## src/rtl/motor_dense_serial_2out_if.sv

```systemverilog
// ============================================================================
// Module      : motor_dense_serial_2out_if
// Description : Bundle of control, sample-stream, weight-ROM, bias and result
//               signals for the serial two-neuron dense layer.
//               slave  modport : the dense engine (motor_dense_serial_2out)
//               master modport : whoever starts it, feeds samples and weights
// Signals     : ap_start / ap_idle / ap_done / ap_ready  HLS-style control
//               x_data, x_valid / x_ready                 sample handshake
//               w_addr -> w_data0, w_data1                weight ROM (1-cycle)
//               b0, b1                                    biases
//               ap_return_0, ap_return_1                  neuron results
// Revision    : 1.0 - initial release
// ============================================================================
`timescale 1ns/1ps
`default_nettype none

interface motor_dense_serial_2out_if #(
  parameter int N_IN   = 8,
  parameter int DATA_W = 18
);
  localparam int c_ADDR_W = (N_IN > 1) ? $clog2(N_IN) : 1;

  logic                      ap_start;
  logic                      ap_idle;
  logic                      ap_done;
  logic                      ap_ready;
  logic signed [DATA_W-1:0]  x_data;
  logic                      x_valid;
  logic                      x_ready;
  logic [c_ADDR_W-1:0]       w_addr;
  logic signed [DATA_W-1:0]  w_data0;
  logic signed [DATA_W-1:0]  w_data1;
  logic signed [DATA_W-1:0]  b0;
  logic signed [DATA_W-1:0]  b1;
  logic signed [DATA_W-1:0]  ap_return_0;
  logic signed [DATA_W-1:0]  ap_return_1;

  modport slave (
    input  ap_start, x_data, x_valid, w_data0, w_data1, b0, b1,
    output ap_idle, ap_done, ap_ready, x_ready, w_addr, ap_return_0, ap_return_1
  );

  modport master (
    output ap_start, x_data, x_valid, w_data0, w_data1, b0, b1,
    input  ap_idle, ap_done, ap_ready, x_ready, w_addr, ap_return_0, ap_return_1
  );
endinterface

`default_nettype wire

```

## src/rtl/motor_dense_serial_2out.sv

```systemverilog
// ============================================================================
// Module      : motor_dense_serial_2out
// Description : Serial dense layer with two output neurons, ap_fixed<18,7>
//               arithmetic (11 fractional bits). One sample per transfer is
//               multiplied by two weights fetched from an external ROM and
//               accumulated on top of the bias.
// Ports       : ap_clk    - clock, rising edge
//               ap_rst_n  - asynchronous active-low reset (release is
//                           re-timed internally through two flops)
//               bus       - motor_dense_serial_2out_if.slave (control,
//                           sample handshake, weight ROM, biases, results)
// Config      : MOTOR_DENSE_SAT_EN defined   -> outputs saturate (AP_SAT)
//               MOTOR_DENSE_SAT_EN undefined -> outputs wrap     (AP_WRAP)
// Revision    : 1.0 - initial release
// ============================================================================
`timescale 1ns/1ps
`default_nettype none

module motor_dense_serial_2out #(
  parameter int N_IN   = 8,
  parameter int DATA_W = 18
) (
  input  wire logic                 ap_clk,
  input  wire logic                 ap_rst_n,
  motor_dense_serial_2out_if.slave  bus
);

  localparam int c_ADDR_W = (N_IN > 1) ? $clog2(N_IN) : 1;
  localparam int c_FRAC_W = 11;
  localparam int c_PROD_W = 2 * DATA_W;
  localparam int c_ACC_W  = 2 * DATA_W + 4;
  localparam logic [c_ADDR_W-1:0] c_LAST_IDX = c_ADDR_W'(N_IN - 1);

  typedef enum logic [1:0] {
    S_IDLE  = 2'd0,
    S_ACC   = 2'd1,
    S_DRAIN = 2'd2,
    S_DONE  = 2'd3
  } state_t;

  // --------------------------------------------------------------------------
  // Reset: assertion is immediate, release is delayed by two clock edges so
  // the FSM never sees a transition on the edge where ap_rst_n rises.
  // --------------------------------------------------------------------------
  logic [1:0] r_rst_sync;
  logic       w_rst_n;

  always_ff @(posedge ap_clk or negedge ap_rst_n) begin
    if (!ap_rst_n) begin
      r_rst_sync <= 2'b00;
    end else begin
      r_rst_sync <= {r_rst_sync[0], 1'b1};
    end
  end

  assign w_rst_n = r_rst_sync[1];

  // --------------------------------------------------------------------------
  // State and datapath registers
  // --------------------------------------------------------------------------
  state_t                    r_state;
  logic [c_ADDR_W-1:0]       r_idx;
  logic signed [DATA_W-1:0]  r_x;
  logic                      r_mac_pend;
  logic signed [c_ACC_W-1:0] r_acc0;
  logic signed [c_ACC_W-1:0] r_acc1;
  logic signed [DATA_W-1:0]  r_ret0;
  logic signed [DATA_W-1:0]  r_ret1;
  logic                      r_idle;
  logic                      r_done;
  logic                      r_ready;
  logic                      r_x_ready;

  logic                      w_xfer;
  logic signed [c_PROD_W-1:0] w_prod0;
  logic signed [c_PROD_W-1:0] w_prod1;
  logic signed [c_ACC_W-1:0] w_acc_next0;
  logic signed [c_ACC_W-1:0] w_acc_next1;
  logic signed [c_ACC_W-1:0] w_bias0;
  logic signed [c_ACC_W-1:0] w_bias1;
  logic signed [DATA_W-1:0]  w_ret_next0;
  logic signed [DATA_W-1:0]  w_ret_next1;

  // x_ready is only ever high in ACC, so this also gates out-of-state offers
  assign w_xfer = bus.x_valid & r_x_ready;

  // The registered sample meets the weight the ROM returns one cycle after
  // its address was presented, i.e. on the cycle after the transfer.
  assign w_prod0 = r_x * bus.w_data0;
  assign w_prod1 = r_x * bus.w_data1;

  assign w_acc_next0 = r_acc0 + (r_mac_pend ? c_ACC_W'(w_prod0) : c_ACC_W'(0));
  assign w_acc_next1 = r_acc1 + (r_mac_pend ? c_ACC_W'(w_prod1) : c_ACC_W'(0));

  // Bias aligned to the product's 22 fractional bits
  assign w_bias0 = c_ACC_W'(bus.b0) <<< c_FRAC_W;
  assign w_bias1 = c_ACC_W'(bus.b1) <<< c_FRAC_W;

  // --------------------------------------------------------------------------
  // Output reduction: arithmetic shift (floor) back to 11 fractional bits,
  // then clamp or wrap to DATA_W. Uses the accumulator value including the
  // MAC that completes in DRAIN.
  // --------------------------------------------------------------------------
`ifdef MOTOR_DENSE_SAT_EN
  localparam logic signed [DATA_W-1:0] c_OUT_MAX = {1'b0, {(DATA_W-1){1'b1}}};
  localparam logic signed [DATA_W-1:0] c_OUT_MIN = {1'b1, {(DATA_W-1){1'b0}}};

  logic signed [c_ACC_W-1:0] w_shift0;
  logic signed [c_ACC_W-1:0] w_shift1;

  always_comb begin
    w_shift0 = w_acc_next0 >>> c_FRAC_W;
    w_shift1 = w_acc_next1 >>> c_FRAC_W;

    if (w_shift0 > c_ACC_W'(c_OUT_MAX)) begin
      w_ret_next0 = c_OUT_MAX;
    end else if (w_shift0 < c_ACC_W'(c_OUT_MIN)) begin
      w_ret_next0 = c_OUT_MIN;
    end else begin
      w_ret_next0 = w_shift0[DATA_W-1:0];
    end

    if (w_shift1 > c_ACC_W'(c_OUT_MAX)) begin
      w_ret_next1 = c_OUT_MAX;
    end else if (w_shift1 < c_ACC_W'(c_OUT_MIN)) begin
      w_ret_next1 = c_OUT_MIN;
    end else begin
      w_ret_next1 = w_shift1[DATA_W-1:0];
    end
  end
`else
  // Taking the bit field directly is the shift-then-truncate result
  assign w_ret_next0 = w_acc_next0[c_FRAC_W +: DATA_W];
  assign w_ret_next1 = w_acc_next1[c_FRAC_W +: DATA_W];
`endif

  // --------------------------------------------------------------------------
  // Control FSM and datapath
  // --------------------------------------------------------------------------
  always_ff @(posedge ap_clk or negedge w_rst_n) begin
    if (!w_rst_n) begin
      r_state    <= S_IDLE;
      r_idx      <= '0;
      r_x        <= '0;
      r_mac_pend <= 1'b0;
      r_acc0     <= '0;
      r_acc1     <= '0;
      r_ret0     <= '0;
      r_ret1     <= '0;
      r_idle     <= 1'b1;
      r_done     <= 1'b0;
      r_ready    <= 1'b0;
      r_x_ready  <= 1'b0;
    end else begin
      // A pending MAC always retires, whether or not a new sample arrives
      if (r_mac_pend) begin
        r_acc0 <= w_acc_next0;
        r_acc1 <= w_acc_next1;
      end
      r_mac_pend <= w_xfer;
      if (w_xfer) begin
        r_x <= bus.x_data;
      end

      case (r_state)
        S_IDLE: begin
          if (bus.ap_start) begin
            r_acc0    <= w_bias0;
            r_acc1    <= w_bias1;
            r_idx     <= '0;
            r_idle    <= 1'b0;
            r_x_ready <= 1'b1;
            r_state   <= S_ACC;
          end
        end
        S_ACC: begin
          if (w_xfer) begin
            if (r_idx == c_LAST_IDX) begin
              r_idx     <= '0;
              r_x_ready <= 1'b0;
              r_state   <= S_DRAIN;
            end else begin
              r_idx <= r_idx + 1'b1;
            end
          end
        end
        S_DRAIN: begin
          r_ret0  <= w_ret_next0;
          r_ret1  <= w_ret_next1;
          r_done  <= 1'b1;
          r_ready <= 1'b1;
          r_state <= S_DONE;
        end
        S_DONE: begin
          r_done  <= 1'b0;
          r_ready <= 1'b0;
          r_idle  <= 1'b1;
          r_state <= S_IDLE;
        end
        default: begin
          r_state <= S_IDLE;
        end
      endcase
    end
  end

  assign bus.ap_idle     = r_idle;
  assign bus.ap_done     = r_done;
  assign bus.ap_ready    = r_ready;
  assign bus.x_ready     = r_x_ready;
  assign bus.w_addr      = r_idx;
  assign bus.ap_return_0 = r_ret0;
  assign bus.ap_return_1 = r_ret1;

endmodule

`default_nettype wire

```

## src/flat_wrapper.sv

```systemverilog
// flat-port wrapper written by rule: the top's interface ports become plain ports
module motor_dense_serial_2out_flat 
#(
  parameter int N_IN   = 8,
  parameter int DATA_W = 18
)
  (ap_clk, ap_rst_n, bus_ap_start, bus_x_data, bus_x_valid, bus_w_data0, bus_w_data1, bus_b0, bus_b1, bus_ap_idle, bus_ap_done, bus_ap_ready, bus_x_ready, bus_w_addr, bus_ap_return_0, bus_ap_return_1);
  motor_dense_serial_2out_if #(.N_IN(N_IN), .DATA_W(DATA_W)) bus_i ();
  input  wire logic ap_clk;
  input  wire logic ap_rst_n;
  input wire logic [$bits(bus_i.ap_start)-1:0] bus_ap_start;
  input wire logic [$bits(bus_i.x_data)-1:0] bus_x_data;
  input wire logic [$bits(bus_i.x_valid)-1:0] bus_x_valid;
  input wire logic [$bits(bus_i.w_data0)-1:0] bus_w_data0;
  input wire logic [$bits(bus_i.w_data1)-1:0] bus_w_data1;
  input wire logic [$bits(bus_i.b0)-1:0] bus_b0;
  input wire logic [$bits(bus_i.b1)-1:0] bus_b1;
  output wire logic [$bits(bus_i.ap_idle)-1:0] bus_ap_idle;
  output wire logic [$bits(bus_i.ap_done)-1:0] bus_ap_done;
  output wire logic [$bits(bus_i.ap_ready)-1:0] bus_ap_ready;
  output wire logic [$bits(bus_i.x_ready)-1:0] bus_x_ready;
  output wire logic [$bits(bus_i.w_addr)-1:0] bus_w_addr;
  output wire logic [$bits(bus_i.ap_return_0)-1:0] bus_ap_return_0;
  output wire logic [$bits(bus_i.ap_return_1)-1:0] bus_ap_return_1;
  assign bus_i.ap_start = bus_ap_start;
  assign bus_i.x_data = bus_x_data;
  assign bus_i.x_valid = bus_x_valid;
  assign bus_i.w_data0 = bus_w_data0;
  assign bus_i.w_data1 = bus_w_data1;
  assign bus_i.b0 = bus_b0;
  assign bus_i.b1 = bus_b1;
  assign bus_ap_idle = bus_i.ap_idle;
  assign bus_ap_done = bus_i.ap_done;
  assign bus_ap_ready = bus_i.ap_ready;
  assign bus_x_ready = bus_i.x_ready;
  assign bus_w_addr = bus_i.w_addr;
  assign bus_ap_return_0 = bus_i.ap_return_0;
  assign bus_ap_return_1 = bus_i.ap_return_1;
  motor_dense_serial_2out #(.N_IN(N_IN), .DATA_W(DATA_W)) u_core (.ap_clk(ap_clk), .ap_rst_n(ap_rst_n), .bus(bus_i));
endmodule
```

## config.mk

```make
export PLATFORM = ihp-sg13g2
export DESIGN_NAME = motor_dense_serial_2out_flat
export DESIGN_NICKNAME = d
export VERILOG_FILES = /design/src/rtl/motor_dense_serial_2out_if.sv /design/src/rtl/motor_dense_serial_2out.sv /design/src/flat_wrapper.sv
export SDC_FILE = /design/constraint.sdc
export NUM_CORES = 2
export LEC_CHECK = 0
export ABC_AREA = 1
export BUFFER_PORTS_ARGS = -buffer_cell sg13g2_buf_1
export CORE_ASPECT_RATIO = 1.25
export CORE_MARGIN = 20
export CORE_UTILIZATION = 60
export DETAILED_ROUTE_END_ITERATION = 16
export PLACE_DENSITY = 0.89
export SLEW_MARGIN = 20
export SYNTH_ARGS = -nofsm -noshare
export SYNTH_HDL_FRONTEND = slang
export SYNTH_SLANG_ARGS = --single-unit
```

## constraint.sdc

```tcl
create_clock -name ap_clk -period 5 [get_ports ap_clk]
set_input_delay 0.25 -clock ap_clk [delete_from_list [all_inputs] [get_ports ap_clk]]
set_output_delay 0.25 -clock ap_clk [all_outputs]
set_load 0.01 [all_outputs]
```

=== Yosys cells after proc, flatten, opt, wreduce, memory -nomap -nowiden ===
Index checks and enable logic that the tools add are counted.

* Equal/unequal tests: 7
* Reduce and logical (&&, ||, !) cells: 8
* Bitwise operators: 1
* Multiply operators: 2
* Mux-type cells: 23
* $add $sub $neg: 3

{| class="wikitable"
|+ Operator list
! cell !! count
|-
| $mux W40 || 8
|-
| $add A40 B40 Y40 || 2
|-
| $mul A18 B18 Y36 || 2
|-
| $mux W3 || 3
|-
| $pmux W2 S4 || 1
|-
| $mux W2 || 3
|-
| $pmux W1 S2 || 3
|-
| $pmux W3 S2 || 1
|-
| $reduce_and A3 Y1 || 2
|-
| $reduce_bool A2 Y1 || 3
|-
| $eq A2 B2 Y1 const B || 2
|-
| $mux W1 || 4
|-
| $ne A2 B1 Y1 const B || 2
|-
| $reduce_and A4 Y1 || 1
|-
| $add A3 B1 Y3 const B || 1
|-
| $eq A3 B3 Y1 const B || 1
|-
| $eq A2 B1 Y1 const B || 1
|-
| $logic_not A2 Y1 || 1
|-
| $ne A2 B2 Y1 const B || 1
|-
| $reduce_and A2 Y1 || 1
|-
| $and A1 B1 Y1 || 1
|}

* Bits in registers: 145
* Output and inout bits: 43
* Word-level logic and storage cells: 56
* Bits of input ports: 94

=== Depth between registers and ports, before layout ===
* Depth after elaboration: 6
* Mapped depth: 56
* Mapped depth without buffers: 54

=== Least setup slack after synthesis ===
No wires, ideal clock.

* Path kind: register -> register
* Start: reg u_core.r_x[4]
* End: reg u_core.r_ret1[17], in the netlist u_core.bus.ap_return_1[17]
* Library setup time: 0.117 ns
* Path slack: 0.994 ns
* Data arrival time: 3.889 ns
* Clock period less this slack: 4.006 ns
* Cell stages (with the launch flop): 46
* Data required time: 4.883 ns
* Path buffers: 5
* Path through: dfrbpq_1 > buf_16 > buf_16 > buf_16 > nand2_2 > xnor2_1 > nor2_1 > a21oi_1 > xnor2_1 > xor2_1 > xor2_1 > xnor2_1 > nand2_2 > nand2_2 > xnor2_1 > xor2_1 > xnor2_1 > xnor2_1 > (+10 left out) > nand3_1 > nand2_2 > nand3_1 > nand2_2 > nand3_1 > nand2_2 > nand3_1 > nand2_2 > nand3_1 > nand2_2 > nand3_1 > nand2_2 > nand3_1 > nand2_2 > nand2_2 > nand3_1 > nand3_1 > nand2_2

* Longest elaborated chain between the ends: 3

{| class="wikitable"
|+ Ends and longest elaborated chain
! element !! line !! RTL
|-
| start: declaration || motor_dense_serial_2out.sv:63 || <nowiki>logic signed [DATA_W-1:0] r_x;</nowiki>
|-
| start signal: assignment || motor_dense_serial_2out.sv:162 || <nowiki>r_x <= bus.x_data;</nowiki>
|-
| $mul A18 B18 Y36 || motor_dense_serial_2out.sv:90 || <nowiki>assign w_prod1 = r_x * bus.w_data1;</nowiki>
|-
| $mux W40 || motor_dense_serial_2out.sv:93 || <nowiki>assign w_acc_next1 = r_acc1 + (r_mac_pend ? c_ACC_W'(w_prod1) : c_ACC_W'(0));</nowiki>
|-
| $add A40 B40 Y40 || motor_dense_serial_2out.sv:93 ||
|-
| end signal: assignment || motor_dense_serial_2out.sv:189 || <nowiki>r_ret1 <= w_ret_next1;</nowiki>
|-
| end: declaration || motor_dense_serial_2out.sv:68 || <nowiki>logic signed [DATA_W-1:0] r_ret1;</nowiki>
|}

No other way between the ends.
A chain may end at the register's enable or synchronous reset.

=== Final worst setup path ===
* Start: reg u_core.r_x[5]
* End: reg u_core.r_acc1[28]

* Longest elaborated chain between the ends: 6

{| class="wikitable"
|+ Ends and longest elaborated chain
! element !! line !! RTL
|-
| $mul A18 B18 Y36 (*) || motor_dense_serial_2out.sv:90 ||
|-
| $mux W40 (*) || motor_dense_serial_2out.sv:93 ||
|-
| $add A40 B40 Y40 (*) || motor_dense_serial_2out.sv:93 ||
|-
| $mux W40 (*) || motor_dense_serial_2out.sv:156 || <nowiki>if (r_mac_pend) begin</nowiki>
|-
| $mux W40 || motor_dense_serial_2out.sv:167 || <nowiki>if (bus.ap_start) begin</nowiki>
|-
| $mux W40 (*) || motor_dense_serial_2out.sv:165 || <nowiki>case (r_state)</nowiki>
|-
| end signal: assignment || motor_dense_serial_2out.sv:158 || <nowiki>r_acc1 <= w_acc_next1;</nowiki>
|-
| end signal: assignment || motor_dense_serial_2out.sv:169 || <nowiki>r_acc1 <= w_bias1;</nowiki>
|-
| end: declaration || motor_dense_serial_2out.sv:66 || <nowiki>logic signed [c_ACC_W-1:0] r_acc1;</nowiki>
|}

Mark *: on every way between the ends. The rest lies on a longest branch, timed or not.

==> flow_summary_export.csv <==
group,metric,value,unit
run_status,status,"finished with violations",
run_status,violations,"max-fanout violations",
critical_path,cpMostUsedCell,"nand2_2",
timing,fin_crit_sh,99.9,%
hold_path,min_from,"bus_b1[5]",
logic_synthesis,yosysSeqAreaShare,11.0,%
clock_tree,numCtsBuffers,49,
logic_synthesis,synth_top_flop_cell,"dfrbpq_1",
logic_synthesis,synth.most_common_cell,"nand2_1",
timing,clock_skew,0.0273,ns
die,die_x,310,um
global_route,gr-usage-metal4,1.58,%
critical_path,slowest_delay,0.23,ns
timing,final-setup-viol-count,0,
global_route,grt_usage,12.5,%
routing,vias,32400,
critical_path,crit_slowest_cell,"dfrbpq_2",
logic_synthesis,synthDistinctLibCells,36,
global_route,metal2_usage,35.1,%
critical_path,crit_type,"reg -> reg",
timing,hold_ws,0.121,ns
critical_path,worst-path-buf-inv,5,
global_route,grt_pass1_wl,180,mm
layout,stdcell_count,5409,
clock_tree,clock_latency,0.31,ns
routing,vias_per_cell,5.99,
logic_synthesis,synth_top_cell_area_share,15.1,%
clock_tree,h-tree-depth,5,
logic_synthesis,synth_nets,5191,
layout,final_cell_area,57600,um^2
global_route,grt_pass1_vias,28600,
global_route,antenna_found_initial,0,
placed_design,place_hpwl,92.1,mm
placed_design,numPortBuffers,136,
global_route,grt_max_degree,17,
critical_path,setup.worst_path.end_class,"flop",
clock_tree,tritoncts,"built",
placed_design,place_area,54100,um^2
placed_design,gp_congestion,0.505,
clock_tree,cts.path.max_buffers,3,
timing,rsz0062_at_grt,"yes",
critical_path,rrSetupSlack,0.005,ns
hold_path,min_path_type,"in -> reg",
critical_path,cp-start-kind,"flop",
routing,drt-wirelength-per-cell,21.9,um
critical_path,cp.arrival,5.17,ns
timing,slew_violations,0,
die,initial_utilization,61.0,%
routing,drc,0,
layout,nFillCells,4644,
routing,first_iter_violations,2491,
clock_tree,cts_hold_buffers,0,
logic_synthesis,synthCells,5097,
timing,max_slew_margin,82.6,%
logic_synthesis,syn_area_per_cell,10.7,um^2
layout,final_core_util,64.2,%
logic_synthesis,synthTopCellsByArea,"xnor2_1, xor2_1, nand2_1, dfrbpq_1, a21oi_1",
routing,ant_nets,0,
logic_synthesis,synth_top_cells_by_count,"nand2_1, inv_1, xnor2_1",
routing,dr.pass1.iters,5,
job,max_cap_viol_count,0,
logic_synthesis,netlist_area,54700,um^2
critical_path,cp_max_fo,6,
global_route,busiest_layer,"Metal2",
clock_tree,clkTransAtPathRegs,0.02,ns
critical_path,crit_family,"simple AND/OR/NAND/NOR gates",
routing,routed_wl,118,mm
critical_path,r2r-start,"u_core.r_x[5]",
timing,hold_violations,0,
hold_path,hold-path-endpoint,"u_core.r_acc1[16]",
clock_tree,clkSinkCount,123,
clock_tree,cts_root_buf,"buf_16",
global_route,use_metal3,15.5,%
layout,nets,5500,
logic_synthesis,synth-seq-cells,123,
die,num_io_pins,137,
die,die_h,378,um
timing,fmax,0.200,GHz
timing,fin_crit,5.00,ns
logic_synthesis,synth_warnings,1,
timing,worst_pin_slew,0.436,ns
timing,drv_fanout,1,
critical_path,worst_ep_required_time,5.18,ns
die,dieArea,117000,um^2
layout,area_growth,5.17,%
logic_synthesis,yosysTopAreaCell,"xnor2_1",
layout,antenna_cells,0,
die,core_area,89700,um^2
layout,drive_gt1_share,5.92,%
placed_design,dp.cells,5239,
die,std_cell_rows,88,
critical_path,rr_endpoint,"u_core.r_acc1[28]",
critical_path,ff2ff_path_depth,43,
die,tap-cell-count,0,
global_route,grt_overflow_total,0,
hold_path,hold_path_depth,3,
==> cells in the final DEF (no fill, tap or decap), types with 6 or more instances in the layout <==
cell and n:
a21o_1 97, a21oi_1 413, a21oi_2 12, a22oi_1 41, and2_1 126, buf_1 438
buf_16 49, buf_2 18, buf_4 9, buf_8 11, dfrbpq_1 111, dfrbpq_2 12
inv_1 588, inv_2 13, mux2_1 15, nand2_1 989, nand2_2 139, nand2b_1 154
nand2b_2 15, nand3_1 179, nand3b_1 13, nand4_1 7, nor2_1 446, nor2_2 22
nor2b_1 158, nor2b_2 6, nor3_1 37, nor3_2 12, o21ai_1 160, or2_1 20
xnor2_1 568, xor2_1 526
==> worst reg2reg max path, delay by kind of cell, from the launching register on <==
family	cells	stage delay, ns
AND/OR/NAND/NOR	26	2.10
flip-flops	1	0.23
AO/OA/AOI/OAI	1	0.08
buffers and inverters	5	0.47
XOR/XNOR	11	1.98
==> metrics by stage <==
| step | setup WS (ns) | TNS [ns] |
|---|---|---|
| 2_1_floorplan | 0.994 | 0 |
| 3_3_place_gp | 0.307 | 0 |
| 3_5_place_dp | 0.104 | 0 |
| 4_1_cts | 0.0121 | 0 |
| 5_1_grt | -0.247 | -2.21 |
| 6_report | 0.00497 | 0 |
==> registers in the layout, indices dropped and copies added, names as in the netlist <==
| name | cells |
|---|---|
| u_core.r_acc0 | 29 |
| u_core.r_mac_pend | 1 |
| u_core.bus.w_addr | 3 |
| u_core.r_state | 2 |
| u_core.bus.ap_idle | 1 |
| u_core.bus.ap_return_1 | 18 |
| u_core.r_x | 18 |
| u_core.r_rst_sync | 2 |
| u_core.bus.ap_done | 1 |
| u_core.bus.ap_return_0 | 18 |
| u_core.bus.x_ready | 1 |
| u_core.r_acc1 | 29 |
==> kinds of logic after synthesis <==
group | synth area share [%]
other cells | 0.0133
xor+xnor | 29.0
buf+inv | 12.0
simple gates | 34.6
flops | 11.0
mux | 0.497
compound gates | 12.9
==> worst max-delay path by stage <==
| stage | start | cells after the start | to | slack, ns |
|---|---|---|---|---|
| after floorplan | u_core.r_x[4] | 45 | u_core.bus.ap_return_1[17] | 0.99 |
| after global placement | bus_w_data0[7] | 40 | u_core.r_acc0[28] | 0.31 |
| after detailed placement | bus_w_data1[1] | 48 | u_core.r_acc1[28] | 0.10 |
| after CTS | u_core.r_x[0] | 44 | u_core.bus.ap_return_1[17] | 0.01 |
| after global routing | u_core.r_x[4] | 45 | u_core.r_acc1[28] | -0.25 |
| final | u_core.r_x[5] | 43 | u_core.r_acc1[28] | 0.005 |
==> final cells by class <==
type	instances	area, um^2	share of cell area, %
tie	1	7.26	0.0126
timing repair buffer	476	3730	6.48
sequential	123	6050	10.5
clock inverter	5	27.2	0.0473
multi-input combinational	4158	42300	73.4
clock buffer	49	2220	3.86
inverter	597	3280	5.70
==> routing by layer <==
metal	vias to the layer above	part of all wire (%)	wire length (um)
Metal1	16400	-	-
Metal2	14100	52	62100
Metal3	1943	34	40200
Metal4	19	14	16000
Metal5	-	0.073	86
==> repair_timing <==
item,CTS,global route
gates resized for setup,4,78
setup buffers,1,116
hold endpoints to repair,0,0
setup endpoints to repair,8,27
pin swaps,1,106
Power is left out: the tool's default activity adds up to more than one toggle a clock period on the data nets, which glitch-free logic cannot reach.
